===== config.mk =====
export PLATFORM = ihp-sg13g2
export DESIGN_NAME = alu_mc
export DESIGN_NICKNAME = d
export VERILOG_FILES = /design/src/rtl/alu_mc.sv
export SDC_FILE = /design/constraint.sdc
export NUM_CORES = 1
export LEC_CHECK = 0
export BUFFER_PORTS_ARGS = -buffer_cell sg13g2_buf_4
export CAP_MARGIN = 10
export CORE_ASPECT_RATIO = 0.7
export CORE_MARGIN = 24
export CORE_UTILIZATION = 57
export CTS_BUF_LIST = sg13g2_buf_4
export DETAILED_ROUTE_END_ITERATION = 16
export GPL_TIMING_DRIVEN = 0
export PLACE_DENSITY = 0.73
export REMOVE_ABC_BUFFERS = 1
export SLEW_MARGIN = 30
export SYNTH_ARGS = -nofsm -noshare
export SYNTH_HDL_FRONTEND = slang
export SYNTH_SLANG_ARGS = --single-unit

===== constraint.sdc =====
create_clock -name clk -period 7.25 [get_ports clk]
set_clock_uncertainty 0.15 [all_clocks]
set_input_delay 0.3625 -clock clk [delete_from_list [all_inputs] [get_ports clk]]
set_output_delay 0.3625 -clock clk [all_outputs]
set_load 0.02 [all_outputs]

===== src/rtl/alu_mc.sv =====
// Multi-cycle ALU: single-cycle logic/arith/shift ops plus iterative multiply and restoring divide.
// Define ALU_MC_SIGNED_MULDIV_EN to add signed MULS (op 12) and DIVS (op 13).
module alu_mc #(
  parameter int WIDTH = 32,
  parameter int CNT_W = $clog2(WIDTH) + 1
) (
  input  logic             clk,
  input  logic             rst_n,
  input  logic             in_valid,
  output logic             in_ready,
  input  logic [3:0]       op,
  input  logic [WIDTH-1:0] a,
  input  logic [WIDTH-1:0] b,
  output logic             out_valid,
  input  logic             out_ready,
  output logic [WIDTH-1:0] result,
  output logic [WIDTH-1:0] result_hi,
  output logic             zero,
  output logic             div_by_zero,
  output logic             illegal_op
);
  localparam int SH_W = $clog2(WIDTH);
  localparam int DW   = 2 * WIDTH;

  localparam logic [3:0] OP_AND  = 4'd0;
  localparam logic [3:0] OP_OR   = 4'd1;
  localparam logic [3:0] OP_ADD  = 4'd2;
  localparam logic [3:0] OP_SUB  = 4'd3;
  localparam logic [3:0] OP_SLT  = 4'd4;
  localparam logic [3:0] OP_XOR  = 4'd5;
  localparam logic [3:0] OP_NOR  = 4'd6;
  localparam logic [3:0] OP_SLL  = 4'd7;
  localparam logic [3:0] OP_SRL  = 4'd8;
  localparam logic [3:0] OP_SRA  = 4'd9;
  localparam logic [3:0] OP_MULU = 4'd10;
  localparam logic [3:0] OP_DIVU = 4'd11;
`ifdef ALU_MC_SIGNED_MULDIV_EN
  localparam logic [3:0] OP_MULS = 4'd12;
  localparam logic [3:0] OP_DIVS = 4'd13;
`endif

  typedef enum logic [1:0] {IDLE = 2'd0, BUSY = 2'd1, DONE = 2'd2} state_t;

  state_t           state_r;
  logic [CNT_W-1:0] cnt_r;
  logic [WIDTH-1:0] hi_r, lo_r, mcand_r;
  logic             is_mul_r, neg_q_r, neg_r_r, dbz_r;
  logic             in_ready_r, out_valid_r;
  logic [WIDTH-1:0] result_r, result_hi_r;
  logic             zero_r, div_by_zero_r, illegal_r;

  logic [SH_W-1:0]  shamt_s;
  logic [WIDTH-1:0] alu_s, a_mag_s, b_mag_s;
  logic             illegal_s, muldiv_s, is_mul_s, signed_s, a_neg_s, b_neg_s;
  logic [WIDTH:0]   mul_sum_s, div_shift_s, div_diff_s;
  logic [DW-1:0]    prod_s, fin_prod_s;
  logic [WIDTH-1:0] fin_q_s, fin_r_s;

  assign shamt_s = b[SH_W-1:0];

  // Op decode and single-cycle result
  always_comb begin
    alu_s     = '0;
    illegal_s = 1'b0;
    muldiv_s  = 1'b0;
    is_mul_s  = 1'b0;
    signed_s  = 1'b0;
    case (op)
      OP_AND:  alu_s = a & b;
      OP_OR:   alu_s = a | b;
      OP_ADD:  alu_s = a + b;
      OP_SUB:  alu_s = a - b;
      OP_SLT:  alu_s = {{(WIDTH-1){1'b0}}, ($signed(a) < $signed(b))};
      OP_XOR:  alu_s = a ^ b;
      OP_NOR:  alu_s = ~(a | b);
      OP_SLL:  alu_s = a << shamt_s;
      OP_SRL:  alu_s = a >> shamt_s;
      OP_SRA:  alu_s = WIDTH'($signed(a) >>> shamt_s);
      OP_MULU: begin muldiv_s = 1'b1; is_mul_s = 1'b1; end
      OP_DIVU: muldiv_s = 1'b1;
`ifdef ALU_MC_SIGNED_MULDIV_EN
      OP_MULS: begin muldiv_s = 1'b1; is_mul_s = 1'b1; signed_s = 1'b1; end
      OP_DIVS: begin muldiv_s = 1'b1; signed_s = 1'b1; end
`endif
      default: illegal_s = 1'b1;
    endcase
  end

  // Signed ops iterate on magnitudes and fix the sign at the end
  always_comb begin
    a_neg_s = signed_s & a[WIDTH-1];
    b_neg_s = signed_s & b[WIDTH-1];
    a_mag_s = a_neg_s ? (~a + WIDTH'(1)) : a;
    b_mag_s = b_neg_s ? (~b + WIDTH'(1)) : b;
  end

  // One shift-add / restoring-divide step, plus final sign fix-up
  always_comb begin
    mul_sum_s   = {1'b0, hi_r} + {1'b0, mcand_r};
    div_shift_s = {hi_r, lo_r[WIDTH-1]};
    div_diff_s  = div_shift_s - {1'b0, mcand_r};
    prod_s      = {hi_r, lo_r};
    fin_prod_s  = neg_q_r ? (~prod_s + DW'(1)) : prod_s;
    // A zero divisor keeps the all-ones quotient regardless of sign
    fin_q_s     = (neg_q_r && !dbz_r) ? (~lo_r + WIDTH'(1)) : lo_r;
    fin_r_s     = neg_r_r ? (~hi_r + WIDTH'(1)) : hi_r;
  end

  // Control FSM, iteration datapath and registered outputs
  always_ff @(posedge clk or negedge rst_n) begin
    if (!rst_n) begin
      state_r       <= IDLE;
      cnt_r         <= '0;
      hi_r          <= '0;
      lo_r          <= '0;
      mcand_r       <= '0;
      is_mul_r      <= 1'b0;
      neg_q_r       <= 1'b0;
      neg_r_r       <= 1'b0;
      dbz_r         <= 1'b0;
      in_ready_r    <= 1'b1;
      out_valid_r   <= 1'b0;
      result_r      <= '0;
      result_hi_r   <= '0;
      zero_r        <= 1'b0;
      div_by_zero_r <= 1'b0;
      illegal_r     <= 1'b0;
    end else begin
      case (state_r)
        IDLE: begin
          if (in_valid) begin
            in_ready_r    <= 1'b0;
            div_by_zero_r <= 1'b0;
            if (muldiv_s) begin
              hi_r      <= '0;
              lo_r      <= is_mul_s ? b_mag_s : a_mag_s;
              mcand_r   <= is_mul_s ? a_mag_s : b_mag_s;
              cnt_r     <= CNT_W'(WIDTH);
              is_mul_r  <= is_mul_s;
              neg_q_r   <= a_neg_s ^ b_neg_s;
              neg_r_r   <= a_neg_s;
              dbz_r     <= !is_mul_s && (b == '0);
              illegal_r <= 1'b0;
              state_r   <= BUSY;
            end else begin
              result_r    <= alu_s;
              result_hi_r <= '0;
              zero_r      <= (alu_s == '0);
              illegal_r   <= illegal_s;
              out_valid_r <= 1'b1;
              state_r     <= DONE;
            end
          end else begin
            in_ready_r <= 1'b1;
          end
        end
        BUSY: begin
          if (cnt_r != '0) begin
            cnt_r <= cnt_r - CNT_W'(1);
            if (is_mul_r) begin
              if (lo_r[0]) begin
                {hi_r, lo_r} <= {mul_sum_s, lo_r[WIDTH-1:1]};
              end else begin
                {hi_r, lo_r} <= {1'b0, hi_r, lo_r[WIDTH-1:1]};
              end
            end else begin
              if (!div_diff_s[WIDTH]) begin
                hi_r <= div_diff_s[WIDTH-1:0];
              end else begin
                hi_r <= div_shift_s[WIDTH-1:0];
              end
              lo_r <= {lo_r[WIDTH-2:0], ~div_diff_s[WIDTH]};
            end
          end else begin
            if (is_mul_r) begin
              {result_hi_r, result_r} <= fin_prod_s;
              zero_r                  <= (fin_prod_s[WIDTH-1:0] == '0);
            end else begin
              result_r      <= fin_q_s;
              result_hi_r   <= fin_r_s;
              zero_r        <= (fin_q_s == '0);
              div_by_zero_r <= dbz_r;
            end
            out_valid_r <= 1'b1;
            state_r     <= DONE;
          end
        end
        DONE: begin
          if (out_ready) begin
            out_valid_r <= 1'b0;
            in_ready_r  <= 1'b1;
            state_r     <= IDLE;
          end else begin
            out_valid_r <= 1'b1;
          end
        end
        default: begin
          state_r     <= IDLE;
          in_ready_r  <= 1'b1;
          out_valid_r <= 1'b0;
        end
      endcase
    end
  end

  assign in_ready    = in_ready_r;
  assign out_valid   = out_valid_r;
  assign result      = result_r;
  assign result_hi   = result_hi_r;
  assign zero        = zero_r;
  assign div_by_zero = div_by_zero_r;
  assign illegal_op  = illegal_r;
endmodule


* After elaboration in Yosys (flattened, before gate mapping) *
Index checks and enable logic that the tools add are counted.

cells by class
  equal/unequal tests = 20
  bitwise operators = 6
  $lt $le $gt $ge = 1
  reduce and logical (&&, ||, !) cells = 19
  $add $sub $neg = 5
  multiplexer cells = 53
  shift operators = 3

operators by type and width
  cell                                                                   number
  32-bit 2-to-1 mux                                                      19
  32-bit one-hot mux with 10 select lines                                1
  32-bit one-hot mux with 2 select lines                                 4
  32-bit logical NOT                                                     3
  32-bit by 32-bit adder with 33-bit output                              1
  33-bit by 32-bit subtractor with 33-bit output                         1
  32-bit adder                                                           1
  32-bit bitwise AND                                                     1
  32-bit less-than comparator                                            1
  32-bit inverter                                                        1
  32-bit bitwise OR                                                      1
  32-bit by 5-bit left shift with 32-bit output                          1
  32-bit by 5-bit right shift with 32-bit output                         1
  32-bit by 5-bit >>> shifter with 32-bit output                         1
  32-bit subtractor                                                      1
  32-bit XOR                                                             1
  6-bit 2-to-1 mux                                                       3
  4-bit by 3-bit equality test with 1-bit output, second input constant  4
  4-bit equality test, second input constant                             4
  1-bit 2-to-1 mux                                                       16
  2-bit inequality test, second input constant                           7
  6-bit one-hot mux with 2 select lines                                  1
  4-bit AND reduction                                                    3
  12-bit OR reduction                                                    1
  other kinds (19)                                                       29

word-level totals
  output and inout bits = 69
  flip-flop bits (word level) = 175
  logic and storage cells = 121
  input bits = 72

* Depth between registers and ports, before layout *
Gate-level depths: netlist of the first run.

  word-level depth = 7
  depth in mapped cells = 26
  mapped depth without buffers = 17

* Worst setup path after synthesis of the first run *
No wires, ideal clock.

  path kind = input-to-reg
  start = input port b[0]
  end = register result_r[31] (netlist: result[31])
  setup slack = 4.056 ns
  stages = 26
  library setup time = 0.136 ns
  path buffers = 9
  arrival time = 2.909 ns
  data required time = 6.964 ns
  cells stage by stage = buf_2 > nand2b_1 > a21o_1 > buf_2 > a21o_1 > buf_2 > or4_1 > buf_2 > a22oi_1 > buf_2 > o21ai_1 > nand4_1 > buf_2 > a21o_1 > buf_4 > a22oi_1 > o21ai_1 > buf_2 > nand3b_1 > a21o_1 > a221oi_1 > buf_2 > mux2_1 > a221oi_1 > and2_1 > a221oi_1

on the way
  cells in the longest elaborated chain, start to end = 5
  elaborated cells between the ends (all ways) = 9
  those cells by class = add/sub (2); shift (3); mux (4)

RTL lines
  item                                         RTL line  text
  from (decl)                                  13        input logic [WIDTH-1:0] b,
  32-bit subtractor (tied with other cells)    72        OP_SUB: alu_s = a - b;
  32-bit one-hot mux with 10 select lines (*)  68        case (op)
  32-bit 2-to-1 mux (*)                        134       if (muldiv_s) begin
  32-bit 2-to-1 mux (*)                        131       if (in_valid) begin
  32-bit one-hot mux with 2 select lines (*)   129       case (state_r)
  to (signal assigned)                         146       result_r <= alu_s;
  to (signal assigned)                         176       {result_hi_r, result_r} <= fin_prod_s;
  to (signal assigned)                         179       result_r <= fin_q_s;
  to (decl)                                    49        logic [WIDTH-1:0] result_r, result_hi_r;

Mark *: on every way between the ends. The rest lies on a longest branch, timed or not. The select of a mux whose other input is x is not followed.
A chain may end at the register's enable or synchronous reset.

* Final worst setup path of the first run *
  start = input port b[1]
  end = register zero_r (netlist: zero)

on the way
  cells in the longest elaborated chain, start to end = 7
  elaborated cells between the ends (all ways) = 15
  those cells by class = add/sub (2); order compare (1); shift (3); mux (4); bitwise (4); reduce/logical (1)

RTL lines
  item                                                                       RTL line  text
  parallel branches: the longest is 2 deep, another holds 32-bit subtractor  --
  32-bit one-hot mux with 10 select lines (*)                                68
  32-bit logical NOT (*)                                                     148       zero_r <= (alu_s == '0);
  1-bit 2-to-1 mux (*)                                                       134
  1-bit 2-to-1 mux (*)                                                       131
  1-bit one-hot mux with 2 select lines (*)                                  129
  to (signal assigned)                                                       148
  to (signal assigned)                                                       177       zero_r <= (fin_prod_s[WIDTH-1:0] == '0);
  to (signal assigned)                                                       181       zero_r <= (fin_q_s == '0);
  to (decl)                                                                  50        logic zero_r, div_by_zero_r, illegal_r;

Every way passes the cells marked *. The select of a mux whose other input is x is not followed.

==> summary.md, run 1 <==
| Metric | Value |
|---|---|
| Ys Warns | 1 |
| # clock sinks | 175 |
| Util after Layout | 0.620 |
| Wirelength per Cell | 34.8 µm |
| Clock Tree Buf Depth | 3 |
| Die X | 357 µm |
| WHS | around 0.12 ns |
| Failing checks | fanout limit |
| Max cap viols | 0 |
| CP Capture Type | flip-flop |
| Ranking of synthesized cells by area | dfrbpq_1, o21ai_1, nand2_1, mux2_1, buf_1 |
| Core footprint | about 65000 µm² |
| Maximum fanout along the worst path | 8 |
| Largest net degree at the start of global routing | 17 |
| Setup bufs post-CTS | 0 |
| Drc violations | 0 |
| RD Place Congestion | 0.583 |
| Gr usage total | 0.157 |
| Nets | 3402 |
| I/O pin count | about 140 |
| Cell mode on critical path | buf_1 |
| Final Hold Vio Count | 0 |
| Least-Margin Pin Slew | 0.788 ns |
| CP Depth | 22 |
| Period utilization | 0.657 |
| Die area | 94300 µm² |
| CP max stage delay | approximately 0.41 ns |
| Max VDD drop | between 0.005 and 0.006 V |
| Grt ovf | 0 |
| Clock-pin transition on the worst setup and hold timing paths | 0.06 ns |
| Worst Path Required | approximately 7.4 ns |
| Area delta synth->final | 6.47% |
| Tap cells | 0 |
| Crit Path Class | input port to flip-flop |
| CTS buffer count | 49 |
| Slowest stage cell, crit path | a221oi_1 |
| Pleak | approximately 1700 nW |
| Leading cell types in the layout, fill and taps excluded | nand2_1, buf_1, o21ai_1, a21oi_1, nor2_1 |
| Mapped Area | 38100 µm² |
| Diodes inserted | 0 |
| Most common cell after layout, fill and taps aside | nand2_1 |
| Drt via density | 7.31 |
| Antenna Violating Nets Remaining | 0 |
| Synth area leader | dfrbpq_1 |
| Setup total negative slack | 0 ns |
| Vias in the first global route | 23400 |
| Max-fanout violation count | 1 |
| Share of cells above drive strength 1 | 0.0601 |
| Top delay family on crit path | simple AND/OR/NAND/NOR gates |
| Die height | 264 µm |
| Avg Inst Size Synth | 12.2 µm² |
| Sequential share of the synthesized area | 0.225 |
| CTS Hold Bufs | 2 |
| HPWL Detailed | 94.8 mm |
| Min cycle time layout | 4.76 ns |
| Violation count after the first detailed-route iteration | 2383 |
| Port Buf Inserts | 140 |
| DR vias | around 24000 |
| Pre-antenna DRT Iters | 5 |
| #FFs+latches synth | 175 |
| Relative slew slack | 0.686 |
| Placed inst area | 39700 µm² |
| Hold path depth | 5 |
| R2r worst-path depth | 19 |
| CTS Root Buffer Type | buf_4 |
| Initial antenna violation count | 0 |
| Worst EP arrival | 4.91 ns |
| CTS tree | built |
| Final instance area | around 40000 µm² |
| HP Class | input port to flip-flop |
| Resized cells post-CTS | 0 |
| First-pass GRT wire length | 173 mm |
| Routed Wire Length | 116 mm |
| Starting Density | 0.582 |
| Critical path launch point type | input port |
| Top cell type's share of synthesized area | 0.225 |
| RSZ-0062 raised after global routing | false |
| Max Fclk | between 0.2 and 0.25 GHz |
| CTS H-Tree Depth | 5 |
| Slew Viols, Final | 0 |
| Final Non-Filler Cells | 3343 |
| Syn Inst Count | 3116 |
| Final setup violation count | 0 |
| Post-synth cell types | 38 |
| Site Rows | 56 |
| WP buf/inv | 6 |
| Outcome | finished, violations left |
| Cell-by-cell trace of the critical path | buf_4 -> buf_1 -> buf_1 -> inv_2 -> buf_1 -> buf_1 -> a21o_1 -> a21o_1 -> or4_1 -> a22oi_1 -> o21ai_1 -> nand4_1 -> a21o_1 -> nand2_2 -> xnor2_1 -> a221oi_1 -> and4_1 -> and4_1 -> nand4_1 -> nor4_1 -> nand4_1 -> o21ai_1 |
| PD cells | 131 nW/µm² |
| Worst-Skew Late Latency | 0.43 ns |
| Cell count after placement | between 3000 and 4000 |
==> area by class of cell <==
type,count,area (µm²)
flip-flops and latches,175,8570
repair buffers,584,5270
inverters,129,704
clock inverters,15,81.6
fillers,3620,24800
clock buffers,49,711
multi-input cells,2391,25200
==> synth_stat cells, drive strengths merged <==
library cell	count
nand2b	50
nand4	22
nand3	92
inv	129
a21o	46
buf	421
xor2	64
mux4	36
and4	9
o21ai	382
nor2	247
and2	60
nand3b	26
nor4	28
or3	8
mux2	168
a221oi	76
dfrbpq	175
a21oi	255
or4	5
nor2b	53
xnor2	126
a22oi	91
nand2	449
and3	12
or2	32
nor3	54
==> power breakdown <==
group	internal, mW	total, mW	switching (mW)
registers	1.81	2.08	0.266
logic	1.10	2.71	1.61
clock network	0.254	0.526	0.270
total	3.16	5.31	2.15
==> kinds of logic (layout without fill, tap and decap cells) <==
family / after synthesis / count (layout) / synth area share
compound gates: 850 / 850 / 0.223
xor+xnor: 190 / 190 / 0.0725
buf+inv: 550 / 777 / 0.113
flops: 175 / 175 / 0.225
mux: 204 / 204 / 0.116
simple gates: 1147 / 1147 / 0.250
==> worst reg2reg max path: cells and delay by family (launching register included) <==
kind / cells / stage delay [ns]
AOI/OAI and AO/OA: 7 / 1.54
xor gates and xnor gates: 1 / 0.12
buffers and inverters: 3 / 0.70
DFF: 1 / 0.36
and+or+nand+nor: 8 / 1.15
==> sequential cells by signal, indices dropped and copies added, names as in the netlist <==
register,flops
hi_r,32
lo_r,32
mcand_r,32
result,32
result_hi,32
cnt_r,6
state_r,2
dbz_r,1
div_by_zero,1
illegal_op,1
in_ready,1
is_mul_r,1
out_valid,1
zero,1
==> final timing paths <==
check | from | to | slack, ns
worst max-delay path | b[1] | zero$_DFFE_PN0P_ | 2.49
min in group asynchronous | rst_n | result[30]$_DFFE_PN0P_ | 0.57
worst min-delay path | a[11] | lo_r[11]$_DFFE_PN0P_ | 0.12
max in group asynchronous | rst_n | result_hi[10]$_DFFE_PN0P_ | 5.63
worst max register to register | lo_r[31]$_DFFE_PN0P_ | hi_r[10]$_DFFE_PN0P_ | 3.07
worst min register to register | result[8]$_DFFE_PN0P_ | result[8]$_DFFE_PN0P_ | 0.14
==> routing by layer <==
metal / track usage / vias up / wire length (µm) / part of all wire
Metal1: - / 11200 / - / -
Metal2: 0.343 / 11200 / 46600 / 0.40
Metal3: 0.267 / 1821 / 54700 / 0.47
Metal4: 0.0215 / 137 / 13200 / 0.11
Metal5: 0.00517 / - / 1730 / 0.015
==> stage by stage <==
step                power, mW  setup WS [ns]
floorplan                3.80           3.21
global placement         4.53           1.08
detailed placement       4.72           2.27
CTS                      5.25           2.75
global route             5.63           2.43
finish                   5.31           2.49
No activity file was read; power rests on OpenSTA's default activity.
==> run 2: changes to the inputs <==
==> constraint.sdc (replaced) <==
create_clock -name clk -period 4.5 [get_ports clk]
set_clock_uncertainty 0.15 [all_clocks]
set_input_delay 0.225 -clock clk [delete_from_list [all_inputs] [get_ports clk]]
set_output_delay 0.225 -clock clk [all_outputs]
set_load 0.02 [all_outputs]
==> run 2 against run 1 <==
  * The flow finishes with violations (fanout limit, setup timing)
  * Flip-flop and latch count unchanged
  * Critical endpoint unchanged
  * Clock power grew 61%
  * Worst setup slack got worse by 2.6 ns
  * Final cell count increased by 0.33%
  * Sequential share of layout area fell by 0.084 points
==> summary.md, run 2 (synthesized netlist as in run 1, its figures left out) <==
| Metric | Value |
|---|---|
| Critical path launch point type | input port |
| Drt via density | 7.29 (-0.27%) |
| Worst EP arrival | 4.75 ns (-0.16 ns) |
| CTS tree | built |
| Pre-antenna DRT Iters | 5 (unchanged) |
| WHS | 0.0467 ns (-0.0757 ns) |
| Final setup violation count | 1 (+1) |
| Die X | 357 µm (unchanged) |
| Cell count after placement | 3277 (unchanged) |
| Area delta synth->final | 6.89% |
| Resized cells post-CTS | 0 (unchanged) |
| CTS H-Tree Depth | 5 (unchanged) |
| Drc violations | 0 (unchanged) |
| Register Area | 8570 µm² (unchanged) |
| CTS buffer count | 49 (unchanged) |
| Max cap viols | 0 (unchanged) |
| Crit Path Class | input port to flip-flop |
| Min cycle time layout | 4.61 ns |
| Final Power | 8.57 mW (+61%) |
| Post-layout worst setup margin | -0.112 ns (-2.60 ns) |
| Vias in the first global route | 23500 (+0.16%) |
| Antenna Violating Nets Remaining | 0 (unchanged) |
| Clock Tree Buf Depth | 3 (unchanged) |
| Die area | 94300 µm² (unchanged) |
| # clock sinks | 175 (unchanged) |
| Clock-pin transition on the worst setup and hold timing paths | 0.06 ns (about the same) |
| Setup total negative slack | -0.112 ns (-0.112 ns) |
| Relative slew slack | 0.671 (-0.0145) |
| Metal2 wire length | 46.9 mm (+0.53%) |
| Gr usage total | 0.157 (about the same) |
| Routed Wire Length | 116 mm (+0.11%) |
| Period utilization | 1.02 |
| Failing checks | fanout limit, setup timing |
| RD Place Congestion | 0.583 (unchanged) |
| I/O pin count | 141 (unchanged) |
| CP Capture Type | flip-flop |
| Die height | 264 µm (unchanged) |
| Final instance area | 40700 µm² (+0.40%) |
| Core footprint | 65300 µm² (unchanged) |
| Least-Margin Pin Slew | 0.825 ns (+0.0364 ns) |
| HP Class | input port to flip-flop |
| Worst Path Required | 4.64 ns (-2.75 ns) |
| Leading cell types in the layout, fill and taps excluded | nand2_1, buf_1, o21ai_1, a21oi_1, nor2_1 |
| Final Hold Vio Count | 0 (unchanged) |
| Placed inst area | 39700 µm² (unchanged) |
| Final Non-Filler Cells | 3354 (+0.33%) |
| Port Buf Inserts | 140 (unchanged) |
| Worst-Skew Late Latency | 0.42 ns (about the same) |
| Site Rows | 56 (unchanged) |
| Area of the multi-input gates | 25200 µm² (unchanged) |
| PD cells | 211 nW/µm² (+61%) |
| Grt ovf | 0 (unchanged) |
| Nets | 3413 (+0.32%) |
| FILL cells | 3613 (-0.19%) |
| Slew Viols, Final | 0 (unchanged) |
| HPWL Detailed | 94.8 mm (unchanged) |
| Diodes inserted | 0 (unchanged) |
| Metal4 Wirelength | 13.1 mm (-0.68%) |
| CTS Root Buffer Type | buf_4 |
| Largest net degree at the start of global routing | 17 (unchanged) |
| Outcome | finished, violations left |
| Maximum fanout along the worst path | 8 (unchanged) |
| Tap cells | 0 (unchanged) |
| First-pass GRT wire length | 173 mm (+0.11%) |
| RSZ-0062 raised after global routing | false |
| Violation count after the first detailed-route iteration | 2432 (+2.1%) |
| Most common cell after layout, fill and taps aside | nand2_1 |
| DR vias | 24400 (+0.057%) |
| Initial antenna violation count | 0 (unchanged) |
| Share of cells above drive strength 1 | 0.0605 (+0.000399) |
| WL Metal3 | 54.7 mm (about the same) |
| Wirelength per Cell | 34.7 µm (-0.22%) |
| Max VDD drop | 0.00942 V (+61%) |
| Starting Density | 0.582 (unchanged) |
| Max Fclk | 0.217 GHz |
| Pleak | 1740 nW (-0.39%) |
| Max-fanout violation count | 1 (unchanged) |
-- run 2: final cells by class --
type	instances	area share
flip-flops and latches	175	0.211
clock buffers	49	0.0175
multi-input cells	2391	0.619
clock inverters	15	0.00201
repair buffers	595	0.134
inverters	129	0.0173
-- run 2: layer usage --
layer | vias to the layer above | global-route usage | share of wire
Metal1 | 11300 | - | -
Metal2 | 11200 | 0.344 | 0.40
Metal3 | 1815 | 0.267 | 0.47
Metal4 | 122 | 0.0215 | 0.11
Metal5 | - | 0.00517 | 0.014
-- run 2: worst paths after layout --
kind	from	to	slack [ns]	cells after the start
setup / recovery	b[0]	zero$_DFFE_PN0P_	-0.11	22
hold / removal	b[20]	dbz_r$_DFFE_PN0P_	0.05	5
setup reg to reg	lo_r[31]$_DFFE_PN0P_	hi_r[10]$_DFFE_PN0P_	0.32	19
hold reg to reg	result[8]$_DFFE_PN0P_	result[8]$_DFFE_PN0P_	0.14	2
max in group asynchronous	rst_n	result_hi[10]$_DFFE_PN0P_	3.03	6
min in group asynchronous	rst_n	result[30]$_DFFE_PN0P_	0.44	3
-- run 2: worst max-delay path, stage by stage --
cell and delay [ns]:
buf_4 0.06, buf_1 0.19, buf_1 0.20, buf_1 0.24, buf_1 0.34, mux4_1 0.35, mux2_1 0.18, and2_1 0.12
o21ai_1 0.16, a21oi_1 0.15, nand2b_1 0.17, a221oi_1 0.17, nand2_1 0.09, nor3_1 0.10, nand4_1 0.28, nor4_1 0.38
and4_1 0.25, and4_1 0.23, nand4_1 0.18, nor4_1 0.35, nand4_1 0.18, o21ai_1 0.14
-- run 2: stage by stage --
stage | util | setup WS [ns]
floorplan | - | 0.460
global placement | 0.558 | -1.67
detailed placement | 0.607 | -0.338
CTS | 0.622 | 0.141
global route | 0.623 | 0.00925
finish | 0.623 | -0.112
-- run 2: repair_timing --
item                                   CTS  global route
setup endpoints to repair                0             3
endpoints found under the hold margin   12             0
hold buffers                             9             0
setup buffers                            0             4
-- run 2: power breakdown --
part / internal [mW] / switching, mW / total (mW)
Combinational: 1.78 / 2.60 / 4.38
Clock: 0.410 / 0.436 / 0.847
Sequential: 2.92 / 0.427 / 3.35
Total: 5.11 / 3.46 / 8.57
==> run 3: changes to the inputs <==
--- a/config.mk
+++ b/config.mk
@@ -8,9 +8,8 @@
 export BUFFER_PORTS_ARGS = -buffer_cell sg13g2_buf_4
 export CAP_MARGIN = 10
 export CORE_ASPECT_RATIO = 0.7
-export CORE_MARGIN = 24
 export CORE_UTILIZATION = 57
-export CTS_BUF_LIST = sg13g2_buf_4
+export CTS_BUF_LIST = sg13g2_buf_4 sg13g2_buf_8
 export DETAILED_ROUTE_END_ITERATION = 16
 export GPL_TIMING_DRIVEN = 0
 export PLACE_DENSITY = 0.73
==> run 3 against run 2 <==
  * Non-clock buffer count shrank 5
  * Via count grew 0.37%
  * The flow finishes with violations (fanout limit)
  * Final cell count shrank 0.15%
  * Power grew 5.2%
  * Global-route usage grew 1.3 points
  * Register-to-register slack gained 0.03 ns
  * Utilization grew 0.68 points
  * Sequential power is essentially flat
==> summary.md, run 3 (synthesized netlist as in run 1, its figures left out) <==
| Metric | Value |
|---|---|
| Outcome | finished, violations left |
| Failing checks | fanout limit |
| Max-fanout violation count | 1 (unchanged) |
| Relative slew slack | 0.694 (+0.0227) |
| Clock Tree Buf Depth | 3 (unchanged) |
| RSZ-0062 raised after global routing | false |
| Cell-by-cell trace of the critical path | buf_4 -> buf_1 -> buf_1 -> buf_1 -> buf_1 -> buf_2 -> mux4_1 -> mux2_1 -> and2_1 -> o21ai_1 -> a21oi_1 -> nand2b_1 -> a221oi_1 -> nand2_1 -> nor3_1 -> nand4_1 -> nor4_2 -> and4_1 -> and4_1 -> nand4_1 -> nor4_2 -> nand4_1 -> o21ai_1 |
| Least-Margin Pin Slew | 0.768 ns (-0.0569 ns) |
| Reg2reg start | hi_r[0]$_DFFE_PN0P_ |
| Most common cell after layout, fill and taps aside | nand2_1 |
| Antenna Violating Nets Remaining | 0 (unchanged) |
| Vias in the first global route | 22900 (-2.3%) |
| CTS Root Buffer Type | buf_8 |
| CP Capture Type | flip-flop |
| Pre-antenna DRT Iters | 5 (unchanged) |
| I/O pin count | 141 (unchanged) |
| Die X | 344 µm (-3.6%) |
| Initial antenna violation count | 0 (unchanged) |
| Area delta synth->final | 7.89% |
| R2r worst-path depth | 19 (unchanged) |
| Final setup violation count | 0 (-1) |
| PD cells | 220 nW/µm² (+4.2%) |
| Die height | 251 µm (-4.9%) |
| Worst-Skew Late Latency | 0.32 ns (-0.10 ns) |
| HPWL Detailed | 93.5 mm (-1.4%) |
| Final Non-Filler Cells | 3349 (-0.15%) |
| Final instance area | 41100 µm² (+0.94%) |
| Maximum fanout along the worst path | 8 (unchanged) |
| CTS tree | built |
| Top delay family on crit path | simple AND/OR/NAND/NOR gates |
| Drc violations | 0 (unchanged) |
| Routed Wire Length | 115 mm (-0.93%) |
| Die area | 86400 µm² (-8.4%) |
| First-pass GRT wire length | 171 mm (-1.4%) |
| FILL cells | 3585 (-0.77%) |
| Post-layout worst setup margin | 0.117 ns (+0.229 ns) |
| CTS H-Tree Depth | 5 (unchanged) |
| HP Class | input port to flip-flop |
| Starting Density | 0.583 (+0.000907) |
| Util after Layout | 0.629 (+0.00681) |
| Cell mode on critical path | buf_1 |
| Min cycle time layout | 4.38 ns (-0.229 ns) |
| Site Rows | 56 (unchanged) |
| Max VDD drop | 0.00955 V (+1.4%) |
| Wirelength per Cell | 34.4 µm (-0.78%) |
| Gr usage total | 0.170 (+0.0131) |
| Slowest stage cell, crit path | mux4_1 |
| Largest net degree at the start of global routing | 17 (unchanged) |
| Worst EP arrival | 4.42 ns (-0.33 ns) |
| FF-to-FF setup slack | 0.35 ns (+0.03 ns) |
| Grt ovf | 0 (unchanged) |
| Cell count after placement | 3276 (-0.031%) |
| Max Fclk | 0.228 GHz (+5.2%) |
| Port Buf Inserts | 140 (unchanged) |
| Pleak | 1720 nW (-0.97%) |
| Worst hold path startpoint | a[14] |
| Period utilization | 0.974 (-0.0508) |
| Share of cells above drive strength 1 | 0.0621 (+0.00158) |
| Slew Viols, Final | 0 (unchanged) |
| Critical path launch point type | input port |
| Worst Path Required | 4.54 ns (-0.10 ns) |
| Violation count after the first detailed-route iteration | 2540 (+4.4%) |
| Nets | 3408 (-0.15%) |
| Core footprint | 65200 µm² (-0.16%) |
| Crit Path Class | input port to flip-flop |
| # clock sinks | 175 (unchanged) |
| Hold path depth | 4 (-1) |
| DR vias | 24500 (+0.37%) |
| RD Place Congestion | 0.592 (+1.6%) |
| FF-to-FF End | hi_r[30]$_DFFE_PN0P_ |
| Diodes inserted | 0 (unchanged) |
| Tap cells | 0 (unchanged) |
| WP buf/inv | 6 (+1) |
| DP Worst Slack | -0.449 ns (-0.111 ns) |
| Final Hold Vio Count | 0 (unchanged) |
| Leading cell types in the layout, fill and taps excluded | nand2_1, buf_1, o21ai_1, a21oi_1, nor2_1 |
| Max cap viols | 0 (unchanged) |
| CP max stage delay | 0.29 ns (-0.09 ns) |
| Clock-pin transition on the worst setup and hold timing paths | 0.03 ns (-0.03 ns) |
| Drt via density | 7.32 (+0.52%) |
| CTS buffer count | 49 (unchanged) |
| Placed inst area | 39700 µm² (about the same) |
| Hold EP | mcand_r[14]$_DFFE_PN0P_ |
run 3: timing repair:
item                                    4_1_cts  5_1_grt
hold buffers                                  3        0
pin swaps                                     0        3
gates resized for setup                       1        2
endpoints found under the setup margin        1        4
hold endpoints to repair                      5        0
setup buffers                                 0        6
run 3: worst min-delay path, delay by kind of cell:
family          cells  cell delay, ns
compound gates      1            0.04
buf+inv             1            0.06
mux                 1            0.11
simple gates        1            0.04
run 3: power by group:
part | total (mW) | internal (mW) | switching [mW]
registers | 3.35 | 2.93 | 0.414
clock network | 1.32 | 0.808 | 0.512
logic | 4.35 | 1.77 | 2.58
total | 9.02 | 5.51 | 3.51
run 3: metal layers:
metal / wire length [µm] / GRT usage / vias up
Metal5: 2060 / 0.00430 / -
Metal2: 46000 / 0.374 / 11200
Metal1: - / - / 11200
Metal4: 13200 / 0.0208 / 164
Metal3: 54000 / 0.290 / 1877
run 3: cell type report:
type | instances | area (µm²) | share of cell area
sequential | 175 | 8570 | 0.209
inverter | 129 | 704 | 0.0171
timing repair buffer | 590 | 5350 | 0.130
clock inverter | 15 | 81.6 | 0.00199
clock buffer | 49 | 1160 | 0.0282
multi-input combinational | 2391 | 25200 | 0.614
run 3: how the worst max path moves through the flow:
stage	start	cells after the start	slack [ns]	end
6_report	b[0]	23	0.12	zero$_DFFE_PN0P_
5_1_grt	b[0]	23	0.01	zero$_DFFE_PN0P_
4_1_cts	b[0]	23	0.003	zero$_DFFE_PN0P_
3_5_place_dp	b[0]	23	-0.45	zero$_DFFE_PN0P_
3_3_place_gp	state_r[1]$_DFFE_PN0P_	7	-1.63	cnt_r[2]$_DFFE_PN0P_
2_1_floorplan	state_r[1]$_DFFE_PN0P_	7	0.46	cnt_r[2]$_DFFE_PN0P_
run 3: through the flow:
step                      setup TNS (ns)  total power [mW]  hold slack, ns
after floorplan                        0              6.12           0.121
after global placement           -123.40              7.10           0.123
after detailed placement          -0.886              7.59           0.128
after CTS                              0              8.93         0.00689
after global routing                   0              9.54         0.00601
final                                  0              9.02          0.0436
